File: src/rtl/stp_pkg.sv
// Shared types and sizing helpers for the serial-to-parallel converter.
package stp_pkg;

    typedef enum logic {
        IDLE  = 1'b0,
        SHIFT = 1'b1
    } state_t;

    localparam int DEFAULT_WIDTH = 8;

    // Bit counter must be able to hold the value WIDTH itself.
    function automatic int cnt_width(input int width);
        return $clog2(width + 1);
    endfunction

endpackage

File: src/rtl/serial_to_parallel_converter_sipo_shift_reg.sv
// Serial-in shift register; word_next is the value the register takes on the
// coming edge so the top can capture a completed word on that same edge.
module sipo_shift_reg #(
    parameter int WIDTH     = 8,
    parameter bit MSB_FIRST = 1'b1
) (
    input  logic             clk,
    input  logic             reset,
    input  logic             shift_en,
    input  logic             clear,
    input  logic             serial_in,
    output logic [WIDTH-1:0] word_next
);

    logic [WIDTH-1:0] q;
    logic [WIDTH-1:0] base;

    // clear together with shift_en restarts the word with serial_in as bit 0
    always_comb begin
        base      = clear ? '0 : q;
        word_next = base;
        if (shift_en) begin
            word_next = MSB_FIRST ? {base[WIDTH-2:0], serial_in}
                                  : {serial_in, base[WIDTH-1:1]};
        end
    end

    always_ff @(posedge clk) begin
        if (reset) begin
            q <= '0;
        end else begin
            q <= word_next;
        end
    end

endmodule

File: src/rtl/serial_to_parallel_converter.sv
// Deserialiser: assembles strobed serial bits into WIDTH-bit words and holds
// them in a one-entry valid/ready output register.
module serial_to_parallel_converter
    import stp_pkg::*;
#(
    parameter int WIDTH     = DEFAULT_WIDTH,
    parameter bit MSB_FIRST = 1'b1
) (
    input  logic             Clk,
    input  logic             Reset,
    input  logic             SerialIn,
    input  logic             BitValid,
    input  logic             FrameStart,
    output logic [WIDTH-1:0] ParallelOut,
    output logic             ParallelValid,
    input  logic             ParallelReady,
    output logic             FrameError,
    output logic             Overrun,
    output logic             Busy
);

    localparam int CW = cnt_width(WIDTH);
    localparam logic [CW-1:0] CNT_LAST = CW'(WIDTH - 1);
    localparam logic [CW-1:0] CNT_ONE  = CW'(1);

    state_t           state, state_n;
    logic [CW-1:0]    cnt, cnt_n;
    logic             shift_en, clear, complete, frame_err_n;
    logic [WIDTH-1:0] word_next;

    sipo_shift_reg #(
        .WIDTH     (WIDTH),
        .MSB_FIRST (MSB_FIRST)
    ) u_sipo (
        .clk       (Clk),
        .reset     (Reset),
        .shift_en  (shift_en),
        .clear     (clear),
        .serial_in (SerialIn),
        .word_next (word_next)
    );

    always_ff @(posedge Clk) begin
        if (Reset) begin
            state <= IDLE;
            cnt   <= '0;
        end else begin
            state <= state_n;
            cnt   <= cnt_n;
        end
    end

    always_comb begin
        state_n     = state;
        cnt_n       = cnt;
        shift_en    = 1'b0;
        clear       = 1'b0;
        complete    = 1'b0;
        frame_err_n = 1'b0;
        case (state)
            IDLE: begin
                if (BitValid && FrameStart) begin
                    shift_en = 1'b1;
                    clear    = 1'b1;
                    cnt_n    = CNT_ONE;
                    state_n  = SHIFT;
                end
            end
            SHIFT: begin
                if (BitValid) begin
                    shift_en = 1'b1;
                    if (FrameStart) begin
                        clear       = 1'b1;
                        frame_err_n = 1'b1;
                        cnt_n       = CNT_ONE;
                    end else if (cnt == CNT_LAST) begin
                        complete = 1'b1;
                        cnt_n    = '0;
                        state_n  = IDLE;
                    end else begin
                        cnt_n = cnt + CNT_ONE;
                    end
                end
            end
            default: begin
                state_n = IDLE;
                cnt_n   = '0;
            end
        endcase
    end

    // A completed word is accepted when the slot is empty or being drained
    // on this edge; otherwise it is dropped and the held word is kept.
    always_ff @(posedge Clk) begin
        if (Reset) begin
            ParallelOut   <= '0;
            ParallelValid <= 1'b0;
            FrameError    <= 1'b0;
            Overrun       <= 1'b0;
        end else begin
            FrameError <= frame_err_n;
            if (complete && (!ParallelValid || ParallelReady)) begin
                ParallelOut   <= word_next;
                ParallelValid <= 1'b1;
            end else begin
                if (complete) begin
                    Overrun <= 1'b1;
                end
                if (ParallelValid && ParallelReady) begin
                    ParallelValid <= 1'b0;
                end
            end
        end
    end

    assign Busy = (state == SHIFT);

endmodule

File: config.mk
export PLATFORM = ihp-sg13g2
export DESIGN_NAME = serial_to_parallel_converter
export DESIGN_NICKNAME = d
export VERILOG_FILES = /design/src/rtl/stp_pkg.sv /design/src/rtl/serial_to_parallel_converter_sipo_shift_reg.sv /design/src/rtl/serial_to_parallel_converter.sv
export SDC_FILE = /design/constraint.sdc
export NUM_CORES = 1
export LEC_CHECK = 0
export BUFFER_PORTS_ARGS = -buffer_cell sg13g2_buf_4
export CAP_MARGIN = 20
export CORE_AREA = 18 18 81 84
export DETAILED_ROUTE_END_ITERATION = 16
export DIE_AREA = 0 0 99 102
export PLACE_DENSITY = 0.77
export SLEW_MARGIN = 30
export SYNTH_ARGS = -nofsm -noshare
export SYNTH_HDL_FRONTEND = slang
export SYNTH_SLANG_ARGS = --single-unit
File: constraint.sdc
create_clock -name Clk -period 1.3 [get_ports Clk]
set_clock_uncertainty 0.15 [all_clocks]
set_input_delay 0.325 -clock Clk [delete_from_list [all_inputs] [get_ports Clk]]
set_output_delay 0.325 -clock Clk [all_outputs]
set_load 0.02 [all_outputs]
=== Yosys cells after proc, flatten, opt, wreduce, memory -nomap -nowiden ===
Cells that the tools add are included.

* Register bits after elaboration: 24
* Output and inout bits: 12
* Word-level logic and storage cells: 45

* $add $sub $neg: 1
* Equality and inequality tests: 3
* Mux-type cells: 23
* Bitwise logic cells: 2
* Reduce and logical (&&, ||, !) cells: 9

{| class="wikitable"
|+ Operator list
! cell !! count
|-
| 4-bit two-way mux || 4
|-
| 8-bit two-way mux || 2
|-
| 1-bit two-way mux || 13
|-
| 4-bit one-hot mux with 2 select lines || 1
|-
| 1-bit one-hot mux with 2 select lines || 3
|-
| 4-bit by 1-bit adder with 4-bit output, second input constant || 1
|-
| 4-bit by 3-bit == test with 1-bit output, second input constant || 1
|-
| 2-bit inequality test, second input constant || 2
|-
| 2-bit AND reduction || 2
|-
| 1-bit logical AND || 3
|-
| 1-bit inverter || 2
|-
| 2-bit nonzero test || 1
|-
| 2-bit OR reduction || 1
|-
| 1-bit zero test || 1
|-
| 1-bit logical OR || 1
|}

=== Longest topological paths before layout ===
Gate-level depths: netlist of run 1.

* Depth in word-level cells: 8
* Mapped depth: 5

=== Cells and area by module ===
A second synthesis of run 1 with hierarchy kept.

* Cells, all modules: 120
* Area, all modules: 2117.4 um^2

{| class="wikitable"
|+ By module, submodules not included
! module !! times used !! cells each !! area an instance (um^2) !! sequential area each (um^2)
|-
| serial_to_parallel_converter || 1 || 81 || 1344.4 || 783.8
|-
| sipo_shift_reg || 1 || 39 || 772.9 || 391.9
|}

=== Worst setup path before layout of run 1 ===
Ideal clock, no wire load.

* Path kind: input -> register
* Start: input port FrameStart
* End: register ParallelOut[4]
* Arrival: 0.885 ns
* Data required time: 1.021 ns
* Path slack: 0.136 ns
* Stages: 5
* Buffers on the path: 1
* Cell sequence: nand3b_1 > or3_1 > nand3b_1 > buf_4 > o21ai_1

* Word-level cells in the longest chain between the ends: 5
* Elaborated cells on any way between the ends: 12
* Those cells by class: mux: 10; reduce/logical: 2

{| class="wikitable"
|+ RTL lines
! item !! line !! source
|-
| start: declaration || serial_to_parallel_converter.sv:13 || <nowiki>input logic FrameStart,</nowiki>
|-
| 1-bit two-way mux / 1-bit logical AND (equally long branches) || serial_to_parallel_converter.sv:72, serial_to_parallel_converter.sv:62 ||
|-
| 1-bit two-way mux, on equally long branches || serial_to_parallel_converter.sv:70, serial_to_parallel_converter.sv:62 ||
|-
| 1-bit one-hot mux with 2 select lines || serial_to_parallel_converter.sv:60 || <nowiki>case (state)</nowiki>
|-
| 8-bit two-way mux || serial_to_parallel_converter_sipo_shift_reg.sv:20 || <nowiki>base = clear ? '0 : q;</nowiki>
|-
| 8-bit two-way mux || serial_to_parallel_converter_sipo_shift_reg.sv:22 || <nowiki>if (shift_en) begin</nowiki>
|-
| end signal: assignment || serial_to_parallel_converter.sv:103 || <nowiki>ParallelOut <= word_next;</nowiki>
|-
| end: declaration || serial_to_parallel_converter.sv:14 || <nowiki>output logic [WIDTH-1:0] ParallelOut,</nowiki>
|}

Several ways; a longest one is shown, not always the timed one.
A chain may end at the register's enable or synchronous reset.

=== Final worst setup path of run 1 ===
* Start: register state, in the netlist Busy
* End: register ParallelValid

* Word-level cells in the longest chain between the ends: 3
* Elaborated cells on any way between the ends: 4
* Those cells by class: mux: 2; reduce/logical: 2

{| class="wikitable"
|+ RTL lines
! item !! line !! source
|-
| start: declaration || serial_to_parallel_converter.sv:26 || <nowiki>state_t state, state_n;</nowiki>
|-
| start signal: assignment || serial_to_parallel_converter.sv:48 || <nowiki>state <= state_n;</nowiki>
|-
| 1-bit two-way mux * || serial_to_parallel_converter.sv:60 ||
|-
| 1-bit logical AND * || serial_to_parallel_converter.sv:102 || <nowiki>if (complete && (!ParallelValid || ParallelReady)) begin</nowiki>
|-
| 1-bit two-way mux / 2-bit nonzero test (equally long branches) || - ||
|-
| end signal: assignment || serial_to_parallel_converter.sv:97 || <nowiki>ParallelValid <= 1'b0;</nowiki>
|-
| end signal: assignment || serial_to_parallel_converter.sv:104 || <nowiki>ParallelValid <= 1'b1;</nowiki>
|-
| end signal: assignment || serial_to_parallel_converter.sv:110 || <nowiki>ParallelValid <= 1'b0;</nowiki>
|-
| end: declaration || serial_to_parallel_converter.sv:15 || <nowiki>output logic ParallelValid,</nowiki>
|}

Mark *: on every way between the ends. The rest lies on a longest branch, timed or not.

==> impl_metrics.ini, run 1 <==
[synth]
synth_seq_area_share = 0.5694
synthDominantCellAreaShare = 0.5694
syn_inst = 119
synth_cell_types = 22
avgSynthCellArea_sq_um = 17.35
yosysWarnings = 1
synth.largest_area_cell = dfrbpq_1
netlist_top_cells_area = dfrbpq_1, o21ai_1, nand3b_1, and2_1, nor2b_1
synth_ff_type = dfrbpq_1
yosys.cell_count.top_type = o21ai_1
synth_area_sq_um = 2065
synth_common_cells = o21ai_1, dfrbpq_1, and2_1
ys_seq_elements = 24

[floorplanning]
dieArea_sq_um = 10100
die_y_microns = 102
io_pins = 18
rows = 17
taps = 0
core_area_sq_um = 4010
start_util = 0.5149
die_x_microns = 99

[placed_design]
hpwlAfterDp_microns = 2801
gp_congestion = 0.4355
place_area_sq_um = 2513
portBuffers = 17

[detailed_routing]
ant_nets = 0
drtIter0Drc = 65
routed.top_layer = Metal4
drc_errors = 0
route.metal3.wl_microns = 1362
vias = 957
wl_metal4_microns = 99
wl_metal2_microns = 2073
wirelength_microns = 3534
wl_per_cell_microns = 20.08
vias_per_cell = 5.438
drt_pass1_iterations = 4

[cts]
cts_tree = built
clk_pin_slew_worst_paths_ns = 0.07
clk_latency_ns = 0.20
htreeDepth = 2
holdBufCountCts = 0
cts_inserted_buffers = 5
cts_sinks = 24
clock_path_buffers = 2
root_buffer = buf_2

[cells_and_area]
antennaDiodeCount = 0
final_cell_area_sq_um = 2609
layout.nets = 184
layout-drive-gt1-share = 0.1534
fillers = 208
syn_to_final_growth_pct = 26.36

[global_route]
gr-total-overflow = 0
grt_pass1_wl_microns = 5990
grt_max_degree = 9
grt_pass1_vias = 991
groute.usage.overall = 0.05403
antenna_found_initial = 0

[status]
outcome = complete, no violations

[sta]
period_needed_ns = 1.238
max_freq_mhz = 808.0
tns_ns = 0
post-route-period-util = 0.9521
slew_headroom = 0.9318
finalSetupViolCount = 0
tightestPinTransition_ns = 0.1710
drv_slew = 0
drv_fanout = 0
hold_viol_final = 0

[worst_setup_path]
ff2ff_setup_slack_ns = 0.06
critical_path.slowest_cell = dfrbpq_2
worstPathArrival_ns = 1.18
worstReg2RegEnd = ParallelValid$_SDFFE_PP0P_
critPathKind = register to register
cp_common_cell = buf_1
crit_fanout = 7
end_kind = register
r2r_start = Busy$_SDFF_PP0_
critPathLaunch = Busy$_SDFF_PP0_
start_kind = register
cp_cell_sequence = nand3b_1 -> or3_1 -> buf_1 -> buf_1 -> buf_1 -> buf_1 -> buf_1 -> a21oi_1
rr_worst_depth = 8
crit_required_ns = 1.24
critPathMaxStageDelay_ns = 0.23

[power]
power_density_nw_per_um2 = 494.8
cellLeakagePower_nw = 99.49
ir_drop_mv = 2.810

[job]
drv_cap = 0

[hold_path]
min_path_cells = 2
min_from = Reset
hold_end = ParallelOut[0]$_SDFFE_PP0P_
hold_path.class = input port to register
==> layout by cell type, fill, tap and decap left out <==
master / count
dfrbpq_2: 1
buf_1: 15
a22oi_1: 1
o21ai_1: 26
nand2b_1: 1
nand3_1: 1
nor2_1: 8
dfrbpq_1: 23
nand3b_1: 9
or3_1: 2
and2_1: 11
buf_2: 7
mux2_1: 1
nor3_1: 2
tiehi: 24
xnor2_1: 1
and3_1: 1
nor2b_1: 8
inv_1: 6
nor2b_2: 1
nand4_1: 1
buf_4: 18
nand2_1: 2
a21oi_1: 6
==> how the worst max path moves through the flow <==
stage               cells past startpoint  slack [ns]                     endpoint
global placement                        6        0.02  ParallelOut[6]$_SDFFE_PP0P_
floorplan                               5        0.14  ParallelOut[4]$_SDFFE_PP0P_
finish                                  8        0.06   ParallelValid$_SDFFE_PP0P_
CTS                                     5        0.09  ParallelOut[3]$_SDFFE_PP0P_
detailed placement                      6       -0.03  ParallelOut[3]$_SDFFE_PP0P_
global route                            8      -0.005   ParallelValid$_SDFFE_PP0P_
==> state kept, by name, summed over array words and instances (netlist names) <==
name / count
ParallelOut: 8
u_sipo.q: 8
cnt: 4
Busy: 1
FrameError: 1
Overrun: 1
ParallelValid: 1
==> through the flow <==
stage	cells	util	total power (W)	setup slack (ns)	hold slack [ns]
2_1_floorplan	142	-	0.001056	0.1365	0.1065
3_3_place_gp	165	0.6267	0.001080	0.01697	0.1181
3_5_place_dp	165	0.6267	0.001082	-0.03491	0.1190
4_1_cts	170	0.6380	0.001297	0.09492	0.1058
5_1_grt	176	0.6507	0.001339	-0.005109	0.09085
6_report	176	0.6507	0.001291	0.06230	0.1172
==> timing repair <==
action,CTS,global route
resized for setup,0,2
setup buffers,0,6
endpoints found under the setup margin,0,6
==> final cells by class <==
type	count	area, sq um	share of cell area
repair buffers	35	388.3	0.1488
flip-flops and latches	24	1178	0.4513
clock buffers	5	45.36	0.01739
inverters	6	32.66	0.01252
tie cells	24	174.2	0.06676
multi-input cells	82	791.1	0.3032
==> power by group <==
| group | switching (W) | total (W) | internal [W] |
|---|---|---|---|
| Combinational | 0.0000378 | 0.0000626 | 0.0000248 |
| Sequential | 0.00000493 | 0.00100 | 0.000998 |
| Clock | 0.000148 | 0.000225 | 0.0000771 |
==> critical path: cells and delay by family, from the launching register on <==
kind	cells	cell delay, ns
buffers and inverters	5	0.36
AOI/OAI and AO/OA	1	0.06
DFF	1	0.23
and+or+nand+nor	2	0.32
==> metal layers <==
layer,GRT usage,vias to the layer above
Metal4,0,0
Metal3,0.07655,22
Metal5,0,-
Metal1,-,518
Metal2,0.1467,417
==> cell families after synthesis <==
group,synth area share
other,0.003515
XOR/XNOR,0.007030
buffers and inverters,0.04394
AO/OA/AOI/OAI,0.1459
AND/OR/NAND/NOR,0.2214
multiplexers,0.008788
flip-flops,0.5694
No activity file was read; power rests on OpenSTA's default activity.
==> run 2: changes to the inputs <==
- clock period: 1.3 -> 1.45 ns (I/O delays scaled with it)
==> run 2 against run 1 <==
First-iteration DRC count shrank 58%. Via count shrank 6.5%. Sequential power shrank 10%. Clock power shrank 10%. Die area is the same. Combinational power shrank 18%. Global-route usage shrank 0.28 points. Register-to-register slack gained 0.11 ns. Sequential share of layout area grew 1.6 points. Critical path depth shrank 3. Power shrank 11%. Critical path type unchanged. Largest power group unchanged.
==> impl_metrics.ini, run 2 (synthesized netlist as in run 1, its figures left out) <==
[status]
outcome = complete, no violations

[detailed_routing]
wl_metal2_microns = 1847
routed.top_layer = Metal4
ant_nets = 0
route.metal3.wl_microns = 1281
wirelength_microns = 3211
vias = 895
drt_pass1_iterations = 4
wl_per_cell_microns = 19.46
wl_metal4_microns = 82
vias_per_cell = 5.424
drc_errors = 0
drtIter0Drc = 27

[floorplanning]
start_util = 0.5149
dieArea_sq_um = 10100
io_pins = 18
rows = 17
die_y_microns = 102
core_area_sq_um = 4010
taps = 0
die_x_microns = 99

[global_route]
grt_pass1_wl_microns = 5500
grt_max_degree = 9
gr-total-overflow = 0
antenna_found_initial = 0
groute.usage.overall = 0.05121
grt_pass1_vias = 926

[sta]
period_needed_ns = 1.277
slew_headroom = 0.8982
post-route-period-util = 0.8806
tns_ns = 0
hold_viol_final = 0
max_freq_mhz = 783.1
drv_slew = 0
tightestPinTransition_ns = 0.2553
finalSetupViolCount = 0
drv_fanout = 0
rsz0062_at_grt = false

[power]
ir_drop_mv = 3.552
p_total_w = 0.001152
cellLeakagePower_nw = 103.9
power_density_nw_per_um2 = 457.8

[cts]
cts_tree = built
htreeDepth = 2
clk_latency_ns = 0.20
cts.repair.resized = 0
clock_path_buffers = 2
postCtsSetupBuffers = 0
clk_pin_slew_worst_paths_ns = 0.07
root_buffer = buf_2
cts_inserted_buffers = 5
cts_sinks = 24
holdBufCountCts = 0

[cells_and_area]
reg_top3 = ParallelOut x8, u_sipo.q x8, cnt x4
final_common_cell = o21ai_1
layout_common_cells = o21ai_1, dfrbpq_1, tiehi
final_cell_area_sq_um = 2517
antennaDiodeCount = 0
layout-drive-gt1-share = 0.1394
layout.nets = 173
fin_cells = 165
syn_to_final_growth_pct = 21.88

[placed_design]
hpwlAfterDp_microns = 2580
place_area_sq_um = 2471
dp_cells = 160
portBuffers = 17
gp_congestion = 0.4355

[worst_setup_path]
critPathKind = register to register
critPathLaunch = Busy$_SDFF_PP0_
start_kind = register
cp_common_cell = nand3b_1
ff2ff_setup_slack_ns = 0.17
critPathMaxStageDelay_ns = 0.27
worstPathArrival_ns = 1.20
crit_fanout = 7
end_kind = register
critical_path.slowest_cell = dfrbpq_1
r2r_start = Busy$_SDFF_PP0_
crit_required_ns = 1.37
cp_cell_sequence = nand3b_1 -> or3_1 -> nand3b_1 -> buf_1 -> o21ai_1

[hold_path]
min_from = cnt[3]$_SDFFE_PP0P_
hold_path.class = register to register

[job]
drv_cap = 0
run 2: cell count changes in the layout (fill, tap and decap cells not counted):
cell	before	now
buf_1	15	7
buf_4	18	17
buf_2	7	5
dfrbpq_2	1	0
dfrbpq_1	23	24
run 2: path summary, 6_finish.rpt:
kind | end | cells after the start
hold reg to reg | cnt[3]$_SDFFE_PP0P_ | 1
setup / recovery | ParallelOut[5]$_SDFFE_PP0P_ | 5
hold / removal | cnt[3]$_SDFFE_PP0P_ | 1
setup reg to reg | ParallelOut[5]$_SDFFE_PP0P_ | 5
run 2: critical path, delay by kind of cell, from the launching register on:
family,cells,cell delay (ns)
compound gates,1,0.11
buf+inv,1,0.14
flops,1,0.27
simple gates,3,0.48
run 2: final cells by class:
cell class,count,area (sq um)
clock buffer,5,45.36
fill,217,1493
inverter,6,32.66
multi-input combinational,82,791.1
sequential,24,1176
tie,24,174.2
timing repair buffer,24,297.6
run 2: power by group:
part / switching [W] / internal, W
clock: 0.000133 / 0.0000692
sequential: 0.00000436 / 0.000894
combinational: 0.0000318 / 0.0000195
total: 0.000169 / 0.000983
run 2: routing by layer:
| layer | up-vias | track usage |
|---|---|---|
| Metal5 | - | 0 |
| Metal3 | 11 | 0.07358 |
| Metal1 | 494 | - |
| Metal2 | 390 | 0.1378 |
| Metal4 | 0 | 0 |
run 2: stage by stage:
step	utilization	hold slack (ns)	setup slack, ns
after floorplan	-	0.1065	0.2490
after global placement	0.6163	0.1195	0.05950
after detailed placement	0.6163	0.1164	0.01174
after CTS	0.6276	0.1378	0.1718
after global routing	0.6276	0.1338	0.03882
final	0.6276	0.1350	0.1731
==> run 3: changes to the inputs <==
- ABC_CLOCK_PERIOD_IN_PS: unset -> 1450
- GPL_ROUTABILITY_DRIVEN: unset -> 0
- RECOVER_POWER: unset -> 25
==> run 3 against run 2 <==
Wire length is essentially flat. Clock-buffer cell count stayed put. Non-clock buffer count unchanged. Sequential share of layout area up 0.82 points. Critical path type is now input port to register. Largest power group unchanged.
==> impl_metrics.ini, run 3 (synthesized netlist as in run 1, its figures left out) <==
[detailed_routing]
wirelength_microns = 3214
ant_nets = 0
drc_errors = 0
vias = 907
drtIter0Drc = 27
drt_pass1_iterations = 4
vias_per_cell = 5.497
wl_per_cell_microns = 19.48

[placed_design]
portBuffers = 17
hpwlAfterDp_microns = 2580
dp_cells = 160

[cells_and_area]
syn_to_final_growth_pct = 19.77
layout.nets = 173
reg_top3 = ParallelOut x8, u_sipo.q x8, cnt x4
seq_area_sq_um = 1176
layout_common_cells = o21ai_1, dfrbpq_1, tiehi
fin_cells = 165
layout-drive-gt1-share = 0.1030
antennaDiodeCount = 0
final_common_cell = o21ai_1
multi_input_area_sq_um = 791.1
fillers = 222

[floorplanning]
rows = 17
start_util = 0.5149
die_y_microns = 102
taps = 0
dieArea_sq_um = 10100
core_area_sq_um = 4010
die_x_microns = 99
io_pins = 18

[cts]
cts_tree = built
clock_path_buffers = 2
postCtsSetupBuffers = 0
clk_pin_slew_worst_paths_ns = 0.07
clk_latency_ns = 0.20
htreeDepth = 2
root_buffer = buf_2
cts_inserted_buffers = 5
holdBufCountCts = 0
cts.repair.resized = 0
cts_sinks = 24

[global_route]
groute.usage.overall = 0.05121
grt_max_degree = 9
grt_pass1_wl_microns = 5500
grt_pass1_vias = 926
gr-total-overflow = 0
antenna_found_initial = 0

[sta]
period_needed_ns = 1.273
hold_viol_final = 0
rsz0062_at_grt = false
drv_slew = 0
max_freq_mhz = 785.2
tns_ns = 0
slew_headroom = 0.8985
drv_fanout = 0
finalSetupViolCount = 0
tightestPinTransition_ns = 0.2545
post-route-period-util = 0.8783

[status]
outcome = complete, no violations

[worst_setup_path]
crit_fanout = 7
crit_required_ns = 1.37
cp_cell_sequence = buf_1 -> nand3b_1 -> or3_1 -> nand3b_1 -> buf_1 -> o21ai_1
end_kind = register
critical_path.slowest_cell = or3_1
worstPathArrival_ns = 1.20
start_kind = input port
critPathMaxStageDelay_ns = 0.20
critPathKind = input port to register

[power]
cellLeakagePower_nw = 104.7
power_density_nw_per_um2 = 465.6
ir_drop_mv = 3.581

[hold_path]
hold_path.class = register to register

[job]
drv_cap = 0
[run 3: changes by cell type in the layout (fill, tap and decap cells not counted)]
cell and change:
buf_4 -6, buf_1 +6
[run 3: layout make-up]
cell class	count	share of cell area
repair buffers	24	0.1027
multi-input cells	82	0.3199
inverters	6	0.01321
clock buffers	5	0.01834
flip-flops and latches	24	0.4754
tie cells	24	0.07043
[run 3: final timing paths]
path | startpoint | to | slack [ns] | cells after the start
hold reg to reg | cnt[3]$_SDFFE_PP0P_ | cnt[3]$_SDFFE_PP0P_ | 0.14 | 1
hold / removal | cnt[3]$_SDFFE_PP0P_ | cnt[3]$_SDFFE_PP0P_ | 0.14 | 1
setup reg to reg | Busy$_SDFF_PP0_ | ParallelOut[5]$_SDFFE_PP0P_ | 0.18 | 5
setup / recovery | BitValid | ParallelOut[5]$_SDFFE_PP0P_ | 0.18 | 6
[run 3: routing by layer]
| metal | wire length (microns) | vias up | global-route usage |
|---|---|---|---|
| Metal1 | - | 495 | - |
| Metal2 | 1824 | 399 | 0.1378 |
| Metal3 | 1288 | 13 | 0.07358 |
| Metal4 | 101 | 0 | 0 |
| Metal5 | 0 | - | 0 |
[run 3: metrics by stage]
stage               hold WS (ns)    util  instance area (sq um)  worst slack [ns]  power (W)
floorplan                 0.1065       -                   2232            0.2490  0.0009469
global placement          0.1195  0.6163                   2471           0.05950  0.0009651
detailed placement        0.1164  0.6163                   2471           0.01174  0.0009661
CTS                       0.1378  0.6276                   2517            0.1718   0.001158
global route              0.1338  0.6167                   2473           0.03882   0.001190
finish                    0.1354  0.6167                   2473            0.1765   0.001151
[run 3: worst max-delay path: cells and delay by family]
family / cells / cell delay (ns)
and+or+nand+nor: 3 / 0.47
buffers and inverters: 2 / 0.25
AOI/OAI and AO/OA: 1 / 0.11
[run 3: report_power, final]
group	switching [W]	total [W]	internal [W]
Combinational	0.0000319	0.0000503	0.0000184
Sequential	0.00000425	0.000898	0.000894
Clock	0.000134	0.000203	0.0000692
Total	0.000170	0.00115	0.000982
